[src/rtl/fpu_ctrl_pkg.sv]
// Shared types, opcode/funct5 constants and RV32F register-usage decode
// for the FPU issue controller.
package fpu_ctrl_pkg;

  localparam int unsigned MAX_ID_WIDTH = 16;

  localparam logic [6:0] OPC_LOAD_FP  = 7'b0000111;
  localparam logic [6:0] OPC_STORE_FP = 7'b0100111;
  localparam logic [6:0] OPC_OP_FP    = 7'b1010011;
  localparam logic [6:0] OPC_FMADD    = 7'b1000011;
  localparam logic [6:0] OPC_FMSUB    = 7'b1000111;
  localparam logic [6:0] OPC_FNMSUB   = 7'b1001011;
  localparam logic [6:0] OPC_FNMADD   = 7'b1001111;

  localparam logic [4:0] F5_ADD     = 5'b00000;
  localparam logic [4:0] F5_SUB     = 5'b00001;
  localparam logic [4:0] F5_MUL     = 5'b00010;
  localparam logic [4:0] F5_DIV     = 5'b00011;
  localparam logic [4:0] F5_SGNJ    = 5'b00100;
  localparam logic [4:0] F5_MINMAX  = 5'b00101;
  localparam logic [4:0] F5_CMP     = 5'b10100;
  localparam logic [4:0] F5_CVT_W_S = 5'b11000;
  localparam logic [4:0] F5_MV_X_W  = 5'b11100;
  localparam logic [4:0] F5_CVT_S_W = 5'b11010;
  localparam logic [4:0] F5_MV_W_X  = 5'b11110;

  // One tracked in-flight op; id is stored at its widest legal size.
  typedef struct packed {
    logic [MAX_ID_WIDTH-1:0] id;
    logic [4:0]              rd;
    logic                    wr_fp;
  } inflight_entry_t;

  typedef struct packed {
    logic wr_fp;
    logic rd_rs1;
    logic rd_rs2;
    logic rd_rs3;
  } fp_decode_t;

  function automatic logic is_fp_opcode(input logic [6:0] opc);
    return opc inside {OPC_LOAD_FP, OPC_STORE_FP, OPC_OP_FP,
                       OPC_FMADD, OPC_FMSUB, OPC_FNMSUB, OPC_FNMADD};
  endfunction

  // Which FP registers an instruction reads and whether it writes FP rd.
  function automatic fp_decode_t fp_decode(input logic [6:0] opc, input logic [4:0] f5);
    fp_decode_t d;
    d = '0;
    case (opc)
      OPC_LOAD_FP:  d.wr_fp = 1'b1;
      OPC_STORE_FP: d.rd_rs2 = 1'b1;
      OPC_OP_FP: begin
        d.wr_fp  = !(f5 inside {F5_CMP, F5_CVT_W_S, F5_MV_X_W});
        d.rd_rs1 = !(f5 inside {F5_CVT_S_W, F5_MV_W_X});
        d.rd_rs2 = f5 inside {F5_ADD, F5_SUB, F5_MUL, F5_DIV, F5_SGNJ, F5_MINMAX, F5_CMP};
      end
      OPC_FMADD, OPC_FMSUB, OPC_FNMSUB, OPC_FNMADD: d = '{1'b1, 1'b1, 1'b1, 1'b1};
      default: d = '0;
    endcase
    return d;
  endfunction

endpackage

[src/rtl/fpu_inflight_fifo.sv]
// In-order tracker of launched FPU ops; exposes the head entry and the id
// of the entry behind it so a result can be matched while one is buffered.
module fpu_inflight_fifo
  import fpu_ctrl_pkg::*;
#(
  parameter int unsigned DEPTH = 4
) (
  input  logic                           ck,
  input  logic                           rst,
  input  logic                           push,
  input  inflight_entry_t                push_data,
  input  logic                           pop,
  output inflight_entry_t                head,
  output logic [MAX_ID_WIDTH-1:0]        head_next_id,
  output logic [$clog2(DEPTH+1)-1:0]     count,
  output logic                           full,
  output logic                           empty
);

  localparam int unsigned PTR_W = (DEPTH > 1) ? $clog2(DEPTH) : 1;
  localparam int unsigned CNT_W = $clog2(DEPTH + 1);

  inflight_entry_t mem [DEPTH];
  logic [PTR_W-1:0] rd_ptr;
  logic [PTR_W-1:0] wr_ptr;
  logic             do_push;
  logic             do_pop;

  function automatic logic [PTR_W-1:0] next_ptr(input logic [PTR_W-1:0] p);
    return (p == PTR_W'(DEPTH - 1)) ? '0 : p + PTR_W'(1);
  endfunction

  assign full         = (count == CNT_W'(DEPTH));
  assign empty        = (count == '0);
  assign do_push      = push && !full;
  assign do_pop       = pop && !empty;
  assign head         = mem[rd_ptr];
  assign head_next_id = mem[next_ptr(rd_ptr)].id;

  always_ff @(posedge ck) begin
    if (do_push) mem[wr_ptr] <= push_data;
  end

  always_ff @(posedge ck) begin
    if (!rst) begin
      rd_ptr <= '0;
      wr_ptr <= '0;
      count  <= '0;
    end else begin
      if (do_push) wr_ptr <= next_ptr(wr_ptr);
      if (do_pop)  rd_ptr <= next_ptr(rd_ptr);
      count <= count + CNT_W'(do_push) - CNT_W'(do_pop);
    end
  end

endmodule

[src/rtl/fpu_issue_ctrl.sv]
// FPU issue controller: hazard scoreboard, in-flight limiting, launch
// strobe and a one-entry in-order result buffer with datapath backpressure.
module fpu_issue_ctrl
  import fpu_ctrl_pkg::*;
#(
  parameter int unsigned NUM_REGS        = 32,
  parameter int unsigned PIPELINE_STAGES = 4,
  parameter int unsigned X_ID_WIDTH      = 4
) (
  input  logic                  ck,
  input  logic                  rst,
  input  logic                  issue_valid,
  output logic                  issue_ready,
  input  logic [31:0]           issue_instr,
  input  logic [X_ID_WIDTH-1:0] issue_id,
  output logic                  issue_accept,
  output logic                  fpu_enable,
  output logic [31:0]           fpu_instr,
  output logic [X_ID_WIDTH-1:0] fpu_id,
  output logic                  fpu_hold,
  input  logic                  dp_res_valid,
  input  logic [X_ID_WIDTH-1:0] dp_res_id,
  output logic                  res_valid,
  input  logic                  res_ready,
  output logic [X_ID_WIDTH-1:0] res_id,
  output logic                  err
);

  localparam int unsigned REG_W = $clog2(NUM_REGS);
  localparam int unsigned CNT_W = $clog2(PIPELINE_STAGES + 1);

  logic [NUM_REGS-1:0]     sb_q;
  logic [NUM_REGS-1:0]     sb_d;
  fp_decode_t              dec;
  logic [4:0]              rd, rs1, rs2, rs3;
  logic                    hazard;
  logic                    launch;
  logic                    res_fire;
  logic                    entry_avail;
  logic [MAX_ID_WIDTH-1:0] expect_id;
  logic                    dp_take;
  logic                    dp_err;
  inflight_entry_t         push_entry;
  inflight_entry_t         head;
  logic [MAX_ID_WIDTH-1:0] head_next_id;
  logic [CNT_W-1:0]        fifo_count;
  logic                    fifo_full;
  logic                    fifo_empty;

  assign rd  = issue_instr[11:7];
  assign rs1 = issue_instr[19:15];
  assign rs2 = issue_instr[24:20];
  assign rs3 = issue_instr[31:27];
  assign dec = fp_decode(issue_instr[6:0], issue_instr[31:27]);

  assign hazard = (dec.rd_rs1 && sb_q[REG_W'(rs1)]) ||
                  (dec.rd_rs2 && sb_q[REG_W'(rs2)]) ||
                  (dec.rd_rs3 && sb_q[REG_W'(rs3)]) ||
                  (dec.wr_fp  && sb_q[REG_W'(rd)]);

  assign fpu_hold     = res_valid && !res_ready;
  assign issue_ready  = rst && !hazard && !fifo_full && !fpu_hold;
  assign issue_accept = is_fp_opcode(issue_instr[6:0]);
  assign launch       = issue_valid && issue_ready && issue_accept;
  assign res_fire     = res_valid && res_ready;

  // While a result sits in the buffer the head is already answered, so the
  // next datapath result belongs to the entry behind it.
  assign expect_id   = res_valid ? head_next_id : head.id;
  assign entry_avail = res_valid ? (fifo_count > CNT_W'(1)) : !fifo_empty;
  assign dp_take     = dp_res_valid && !fpu_hold && entry_avail &&
                       (expect_id == MAX_ID_WIDTH'(dp_res_id));
  assign dp_err      = dp_res_valid && !dp_take;

  assign push_entry = '{id: MAX_ID_WIDTH'(issue_id), rd: rd, wr_fp: dec.wr_fp};

  // Clear on retire first so a same-cycle set of the same register wins.
  always_comb begin
    sb_d = sb_q;
    if (res_fire && head.wr_fp) sb_d[REG_W'(head.rd)] = 1'b0;
    if (launch && dec.wr_fp)    sb_d[REG_W'(rd)]      = 1'b1;
  end

  fpu_inflight_fifo #(
    .DEPTH (PIPELINE_STAGES)
  ) u_fifo (
    .ck           (ck),
    .rst          (rst),
    .push         (launch),
    .push_data    (push_entry),
    .pop          (res_fire),
    .head         (head),
    .head_next_id (head_next_id),
    .count        (fifo_count),
    .full         (fifo_full),
    .empty        (fifo_empty)
  );

  always_ff @(posedge ck) begin
    if (!rst) begin
      sb_q       <= '0;
      fpu_enable <= 1'b0;
      fpu_instr  <= '0;
      fpu_id     <= '0;
      res_valid  <= 1'b0;
      res_id     <= '0;
      err        <= 1'b0;
    end else begin
      sb_q       <= sb_d;
      fpu_enable <= launch;
      if (launch) begin
        fpu_instr <= issue_instr;
        fpu_id    <= issue_id;
      end
      if (dp_take) begin
        res_valid <= 1'b1;
        res_id    <= dp_res_id;
      end else if (res_fire) begin
        res_valid <= 1'b0;
      end
      if (dp_err) err <= 1'b1;
    end
  end

endmodule

[config.mk]
export PLATFORM = asap7
export DESIGN_NAME = fpu_issue_ctrl
export DESIGN_NICKNAME = d
export VERILOG_FILES = /design/src/rtl/fpu_ctrl_pkg.sv /design/src/rtl/fpu_inflight_fifo.sv /design/src/rtl/fpu_issue_ctrl.sv
export SDC_FILE = /design/constraint.sdc
export NUM_CORES = 1
export LEC_CHECK = 0
export ABC_AREA = 1
export BUFFER_PORTS_ARGS = -buffer_cell BUFx2_ASAP7_75t_R
export CAP_MARGIN = 0
export CORE_UTILIZATION = 42
export CORNER = TC
export DETAILED_ROUTE_END_ITERATION = 8
export PLACE_DENSITY = 0.59
export SLEW_MARGIN = 20
export SYNTH_ARGS = -nofsm -noshare
export SYNTH_HDL_FRONTEND = slang
export SYNTH_SLANG_ARGS = --single-unit
[constraint.sdc]
# times in ps, capacitances in fF
create_clock -name ck -period 1005 [get_ports ck]
set_clock_uncertainty 20 [all_clocks]
set_input_delay 301.5 -clock ck [delete_from_list [all_inputs] [get_ports ck]]
set_output_delay 301.5 -clock ck [all_outputs]
set_load 1 [all_outputs]
==> results of run 1 <==
state kept, by name, summed over array words and instances (netlist names), 2 cells and up, named ones only:
name	cells
u_fifo.mem	40
fpu_id	4
u_fifo.count	3
res_id	4
u_fifo.wr_ptr	2
sb_q	32
u_fifo.rd_ptr	2
fpu_instr	32
final cells by class:
type | instances | area share, %
sequential | 124 | 25.97
multi-input combinational | 745 | 57.65
tap | 130 | 2.723
clock buffer | 23 | 3.571
clock inverter | 8 | 0.7120
inverter | 119 | 3.969
timing repair buffer | 97 | 5.403
cells in the mapped netlist:
library cell / instances
NOR2x1: 171
OAI21x1: 127
DFFHQNx1: 124
INVx1: 107
AOI21x1: 104
NAND2x1: 103
NAND3x1: 73
AO21x1: 70
BUFx2: 28
BUFx3: 22
BUFx6f: 21
OA21x2: 21
AND2x2: 16
OR3x1: 12
AND3x1: 9
INVx2: 7
AOI211x1: 6
OA22x2: 6
BUFx12f: 5
XOR2x2: 5
OA211x2: 4
AOI22x1: 3
INVx3: 3
NAND2x2: 3
XNOR2x2: 3
BUFx4f: 2
NOR3x1: 2
AND4x1: 1
AO22x1: 1
BUFx5: 1
FAx1: 1
INVx4: 1
INVx5: 1
NAND3x2: 1
NOR3x2: 1
OAI22x1: 1
OR4x1: 1
routing by layer:
metal | wire length (um) | GRT usage [%] | vias to the layer above
M4 | 215 | 2.252 | 56
M1 | - | - | 3549
M2 | 1283 | 23.21 | 4924
M5 | 66 | 2.141 | 0
M7 | 0 | 0 | -
M6 | 0 | 0 | 0
M3 | 1390 | 18.19 | 390
logic make-up (layout without fill, tap and decap cells):
logic type                 count (synthesis)  count (layout)  synth area share, %
AOI/OAI and AO/OA                        343             343                29.34
xor gates and xnor gates                   8               8               0.9824
buffers and inverters                    198             247                10.86
DFF                                      124             124                27.68
and+or+nand+nor                          393             393                30.98
adders and majority gates                  1               1               0.1563
report_power, final:
group	total [mW]	switching, mW	internal, mW
clock	0.176	0.0683	0.108
sequential	0.159	0.00427	0.155
combinational	0.0619	0.0394	0.0224
path summary, 6_finish.rpt:
| check | from | end | slack [ps] | cells after the start |
|---|---|---|---|---|
| min | u_fifo.mem[3][0] | u_fifo.mem[3][0] | 31 | 1 |
| max reg2reg | flop | res_id[2] | 482 | 10 |
| min reg2reg | u_fifo.mem[3][0] | u_fifo.mem[3][0] | 31 | 1 |
| max | issue_instr[27] | issue_ready | 85 | 12 |
worst max-delay path, stage by stage:
cell and delay (ps):
BUFx2 54, INVx2 61, NAND2x1 32, NAND2x1 14, AOI21x1 15, OAI21x1 14
NOR2x1 12, NAND2x1 10, NAND2x1 21, NAND3x2 17, NOR2x1 17, BUFx2 22
cells in the final DEF, fill, tap and decap left out, types with 7 or more instances in the layout:
master	Yosys	routed
AO21x1	70	69
NOR2x1	171	171
AND2x2	16	16
DFFHQNx1	124	124
OAI21x1	127	127
INVx2	7	7
OR3x1	12	12
NAND2x1	103	103
BUFx10	0	19
AOI21x1	104	104
BUFx2	28	90
AND3x1	9	9
NAND3x1	73	73
INVx1	107	106
OA21x2	21	21
per-stage QoR:
| stage | setup slack [ps] | util, % | instance area (um^2) | total power, mW | hold slack [ps] |
|---|---|---|---|---|---|
| 3_3_place_gp | 88.11 | 43.14 | 133.3 | 0.2254 | 31.18 |
| 6_report | 85.40 | 45.07 | 139.2 | 0.3971 | 31.22 |
| 2_1_floorplan | 161.2 | - | 130.6 | 0.2184 | 29.40 |
| 5_1_grt | 69.80 | 45.07 | 139.2 | 0.4064 | 32.38 |
| 4_1_cts | 83.82 | 45.07 | 139.2 | 0.3987 | 31.41 |
| 3_5_place_dp | 84.55 | 43.14 | 133.3 | 0.2256 | 31.36 |
==> metrics.txt, run 1 <==
gr ovfl total 0; DRC Markers 0; RSZ-0062 raised after global routing false; area share of the largest cell type after synthesis 27.68%; clock buffer count from CTS 17; All-Layer GR Usage 9.420%; vias in the first global route 8146; PortBufs 90; Tmin final 919.6 ps; Final Hold Fails 0; relative slew slack 22.75%; top cells by area, synth DFFHQNx1 28%, NOR2x1 11%, OAI21x1 11%; CP max FO 21; CTS tree done; maximum clock rate 1087 MHz; Slew Limit Fails 0; Max clock buf depth 2; CP required 684 ps; FF+latch area 36.16 um^2; Ys Warns 1; Net count, final 1150; I/O Pins 91; DRT Wirelength 2957 um; WP data arrival 598 ps; global-route wire length before repair 4534 um; Lkg Pwr 120.2 nW; Max Cap Viol 0; first drt pass iteration count 4; P&R area growth vs syn 6.608%; placed insts 1215; Critical Path Source Type input pin; type of the worst setup path input pin to output pin; setup_tns 0 ps; area leader, netlist DFFHQNx1; DPL Wire Length 2156 um; Die Wd 19.63 um; DR vias/cell 7.158; Synth Net Count 1113; post-synth design cell area 130.6 um^2; period utilisation layout 91.50%; share of layout cells above drive strength 1 18.10%; fin cells 1246; Antenna Cells 0; Hold WC Path Type flop to flop; Seq/Total Area, Yosys 27.68%; final setup violation count 0; Fillers 1633; Syn Inst Count 1067; Post-CTS Setup Bufs 0; DIE HEIGHT 19.63 um; clock sinks 124; Detail Route Antenna Nets 0; routed vias 8919; CP Capture Type output pin; clock root cell BUFx4; outcome complete, no violations; VDD IR-drop max 1075 uV; Yosys reg bits 124; post-cts repair resize count 0; Clock transition at path regs 15 ps; Worst-Margin Slew 247.2 ps; H-tree levels 4; Iter 0 DRT Violations 191; Distinct cells, synth 37; overall die area 385.5 um^2; area used by multi-input combinational logic 80.28 um^2; num rows 65; largest net degree at the start of global routing 112; PD cells 2852 nW/um^2; Routed wire per std cell 2.373 um; Initial Util 42.27%; Mean Syn Cell Area 0.1224 um^2; core area 309.0 um^2; Clock Latency Late Sink 86 ps; GPL Wtd Cong 0.5808; Hold Buf Count CTS 0
Power figures use the tool's default switching activity.
==> inputs of run 2 (changes only) <==
CORE_MARGIN = 2.5   (was not set)
PLACE_DENSITY = 0.58   (was 0.59)
SYNTH_HIERARCHICAL = 1   (was not set)
SYNTH_MINIMUM_KEEP_SIZE = 0   (was not set)
==> run 2 against run 1 <==
Flip-flop and latch count grew 48. Area after synthesis grew 26%. Sequential share of layout area rose by 2.9 points. Clock power rose by 9%. Largest cell class unchanged. Die area rose by 60%. Count of clock-buffer cells in the layout decreased by 1. Worst hold slack better by 11 ps. First-iteration DRC count is 25% higher. Combinational power up 48%.
==> metrics.txt, run 2 <==
clock sinks 172 (was 124); Slew Limit Fails 0 (unchanged); global-route wire length before repair 6007 um (was 4534 um); DR vias/cell 7.354 (was 7.158); type of the worst setup path input pin to output pin (unchanged); Largest regs u_fifo/mem x88, fpu_instr x32, sb_q x32 (was u_fifo.mem x40, fpu_instr x32, sb_q x32); Worst-Margin Slew 257.2 ps (was 247.2 ps); CP max FO 24 (was 21); PD cells 2898 nW/um^2 (was 2852 nW/um^2); Critical Path Source Type input pin (unchanged); Clock Latency Late Sink 90 ps (was 86 ps); Critical R2R Launch sb_q[20]; most frequent cell after synthesis AO21x1 (was NOR2x1); post-synthesis async set-or-reset flop share 0% (unchanged); top cells by area, synth DFFHQNx1 30%, AO21x1 12%, OAI21x1 9.6% (was DFFHQNx1 28%, NOR2x1 11%, OAI21x1 11%); hold slack 42.48 ps (was 31.22 ps); Top cell by count, worst path NAND2x1 (unchanged); num rows 72 (was 65); period utilisation layout 92.29% (was 91.50%); post-synth design cell area 164.8 um^2 (was 130.6 um^2); DIE HEIGHT 24.81 um (was 19.63 um); Initial Util 42.89% (was 42.27%); DPL Wire Length 2769 um (was 2156 um); Distinct cells, synth 41 (was 37); Yosys reg bits 172 (was 124); fin cells 1569 (was 1246); slowest CP cell BUFx2 (was INVx2); worst hold start u_fifo/mem[3][2] (was u_fifo.mem[3][0]); Syn Inst Count 1368 (was 1067); CP required 684 ps (about the same); commonest cells after routing, fill and taps aside 219 x AO21x1, 172 x DFFHQNx1, 155 x INVx1, 143 x NOR2x1, 136 x OAI21x1 (was 171 x NOR2x1, 127 x OAI21x1, 124 x DFFHQNx1, 106 x INVx1, 104 x AOI21x1); DRC Markers 0 (unchanged); first drt pass iteration count 4 (unchanged); Top reg by flops u_fifo/mem (was u_fifo.mem); Seq/Total Area, Yosys 30.43% (was 27.68%); share of layout cells above drive strength 1 16.00% (was 18.10%); Net count, final 1458 (was 1150); I/O Pins 91 (unchanged); P&R area growth vs syn 5.547% (was 6.608%); maximum clock rate 1078 MHz (was 1087 MHz); Clock transition at path regs 19 ps (was 15 ps); Routed wire per std cell 2.535 um (was 2.373 um); RSZ-0062 raised after global routing false (unchanged); VDD IR-drop max 1375 uV (was 1075 uV); max reg flops 88 (was 40); outcome complete, no violations (unchanged); relative slew slack 19.62% (was 22.75%); largest net degree at the start of global routing 78 (was 112); overall die area 615.4 um^2 (was 385.5 um^2); Max clock buf depth 2 (unchanged); post-cts repair resize count 0 (unchanged); Die Wd 24.81 um (was 19.63 um); Final Hold Fails 0 (unchanged); core area 384.2 um^2 (was 309.0 um^2); setup_tns 0 ps (unchanged); CP Capture Type output pin (unchanged); H-tree levels 4 (unchanged); top cells by count, synth 220 x AO21x1, 172 x DFFHQNx1, 156 x INVx1 (was 171 x NOR2x1, 127 x OAI21x1, 124 x DFFHQNx1); clock buffer count from CTS 17 (unchanged); commonest non-fill, non-tap cell in the layout AO21x1 (was NOR2x1); Design Power 504.1 uW (was 397.1 uW); crit path cell chain BUFx2, INVx3, NAND2x1, OAI21x1, NAND2x1, NAND2x1, NOR2x1, AOI21x1, NAND2x1, NAND3x2, OR2x2, INVx1, BUFx2 (was BUFx2, INVx2, NAND2x1, NAND2x1, AOI21x1, OAI21x1, NOR2x1, NAND2x1, NAND2x1, NAND3x2, NOR2x1, BUFx2); Mean Syn Cell Area 0.1205 um^2 (was 0.1224 um^2); CTS tree done (unchanged); final setup violation count 0 (unchanged); All-Layer GR Usage 7.699% (was 9.420%); Antenna Cells 0 (unchanged); Ys Warns 33 (was 1); clock root cell BUFx4 (unchanged); Top FF cell, synth DFFHQNx1 (unchanged); Hold WC Path Type flop to flop (unchanged); GPL Wtd Cong 0.5676 (was 0.5808); area share of the largest cell type after synthesis 30.43% (was 27.68%); Post-CTS Setup Bufs 0 (unchanged); vias in the first global route 10590 (was 8146); placed insts 1537 (was 1215); largest stage delay on the critical path 62 ps (was 61 ps); PortBufs 90 (unchanged); WP data arrival 606 ps (was 598 ps); reg2reg setup slack 435 ps (was 482 ps); crit path from issue_instr[27] (unchanged); Max Cap Viol 0 (unchanged); Lkg Pwr 153.6 nW (was 120.2 nW); DRT Wirelength 3978 um (was 2957 um); routed vias 11540 (was 8919); gr ovfl total 0 (unchanged); Tmin final 927.5 ps (was 919.6 ps); area leader, netlist DFFHQNx1 (unchanged); Iter 0 DRT Violations 239 (was 191); Hold Buf Count CTS 0 (unchanged); Detail Route Antenna Nets 0 (unchanged)
## run 2: worst max-delay path, delay by kind of cell
kind,cells,cell delay (ps)
compound gates,2,27
buf+inv,4,134
simple gates,7,136
## run 2: path summary, 6_finish.rpt
| path | to | depth (start not counted) |
|---|---|---|
| worst min-delay path | u_fifo/mem[3][2] | 2 |
| worst min register to register | u_fifo/mem[3][2] | 2 |
| worst max register to register | fpu_id[3] | 15 |
| worst max-delay path | issue_ready | 13 |
## run 2: metrics by stage
| step | instance area [um^2] | setup slack (ps) | util (%) |
|---|---|---|---|
| 2_1_floorplan | 165.3 | 187.2 | - |
| 3_3_place_gp | 167.6 | 79.46 | 43.61 |
| 3_5_place_dp | 167.6 | 78.73 | 43.61 |
| 4_1_cts | 173.9 | 77.75 | 45.27 |
| 5_1_grt | 173.9 | 63.83 | 45.27 |
| 6_report | 173.9 | 77.46 | 45.27 |
## run 2: cell families (layout without fill, tap and decap cells)
logic type | Yosys count | after routing | share of synthesized area, %
AO/OA/AOI/OAI | 526 | 526 | 33.66
flip-flops | 172 | 172 | 30.43
buffers and inverters | 259 | 305 | 10.89
AND/OR/NAND/NOR | 403 | 403 | 24.28
other | 1 | 12 | 0.02654
adder cells (fa/ha/maj) | 1 | 1 | 0.1239
XOR/XNOR | 6 | 6 | 0.5839
## run 2: power by group
group / switching (mW) / internal (mW) / total, mW
clock: 0.0880 / 0.104 / 0.191
sequential: 0.00442 / 0.217 / 0.221
combinational: 0.0534 / 0.0380 / 0.0915
## run 2: per-layer routing
layer	vias up	wire [um]	global-route usage, %
M6	0	0	0
M7	-	0	0
M5	0	151	2.250
M4	106	244	1.501
M3	495	1996	16.13
M2	6328	1586	17.27
M1	4609	-	-
## run 2: layout make-up
cell class | count | area (um^2)
fillers | 2040 | 210.3
multi-input cells | 936 | 96.67
flip-flops and latches | 172 | 50.16
repair buffers | 109 | 8.573
inverters | 164 | 7.450
clock buffers | 22 | 4.680
well taps | 144 | 4.199
clock inverters | 10 | 1.691
tie cells | 12 | 0.5249
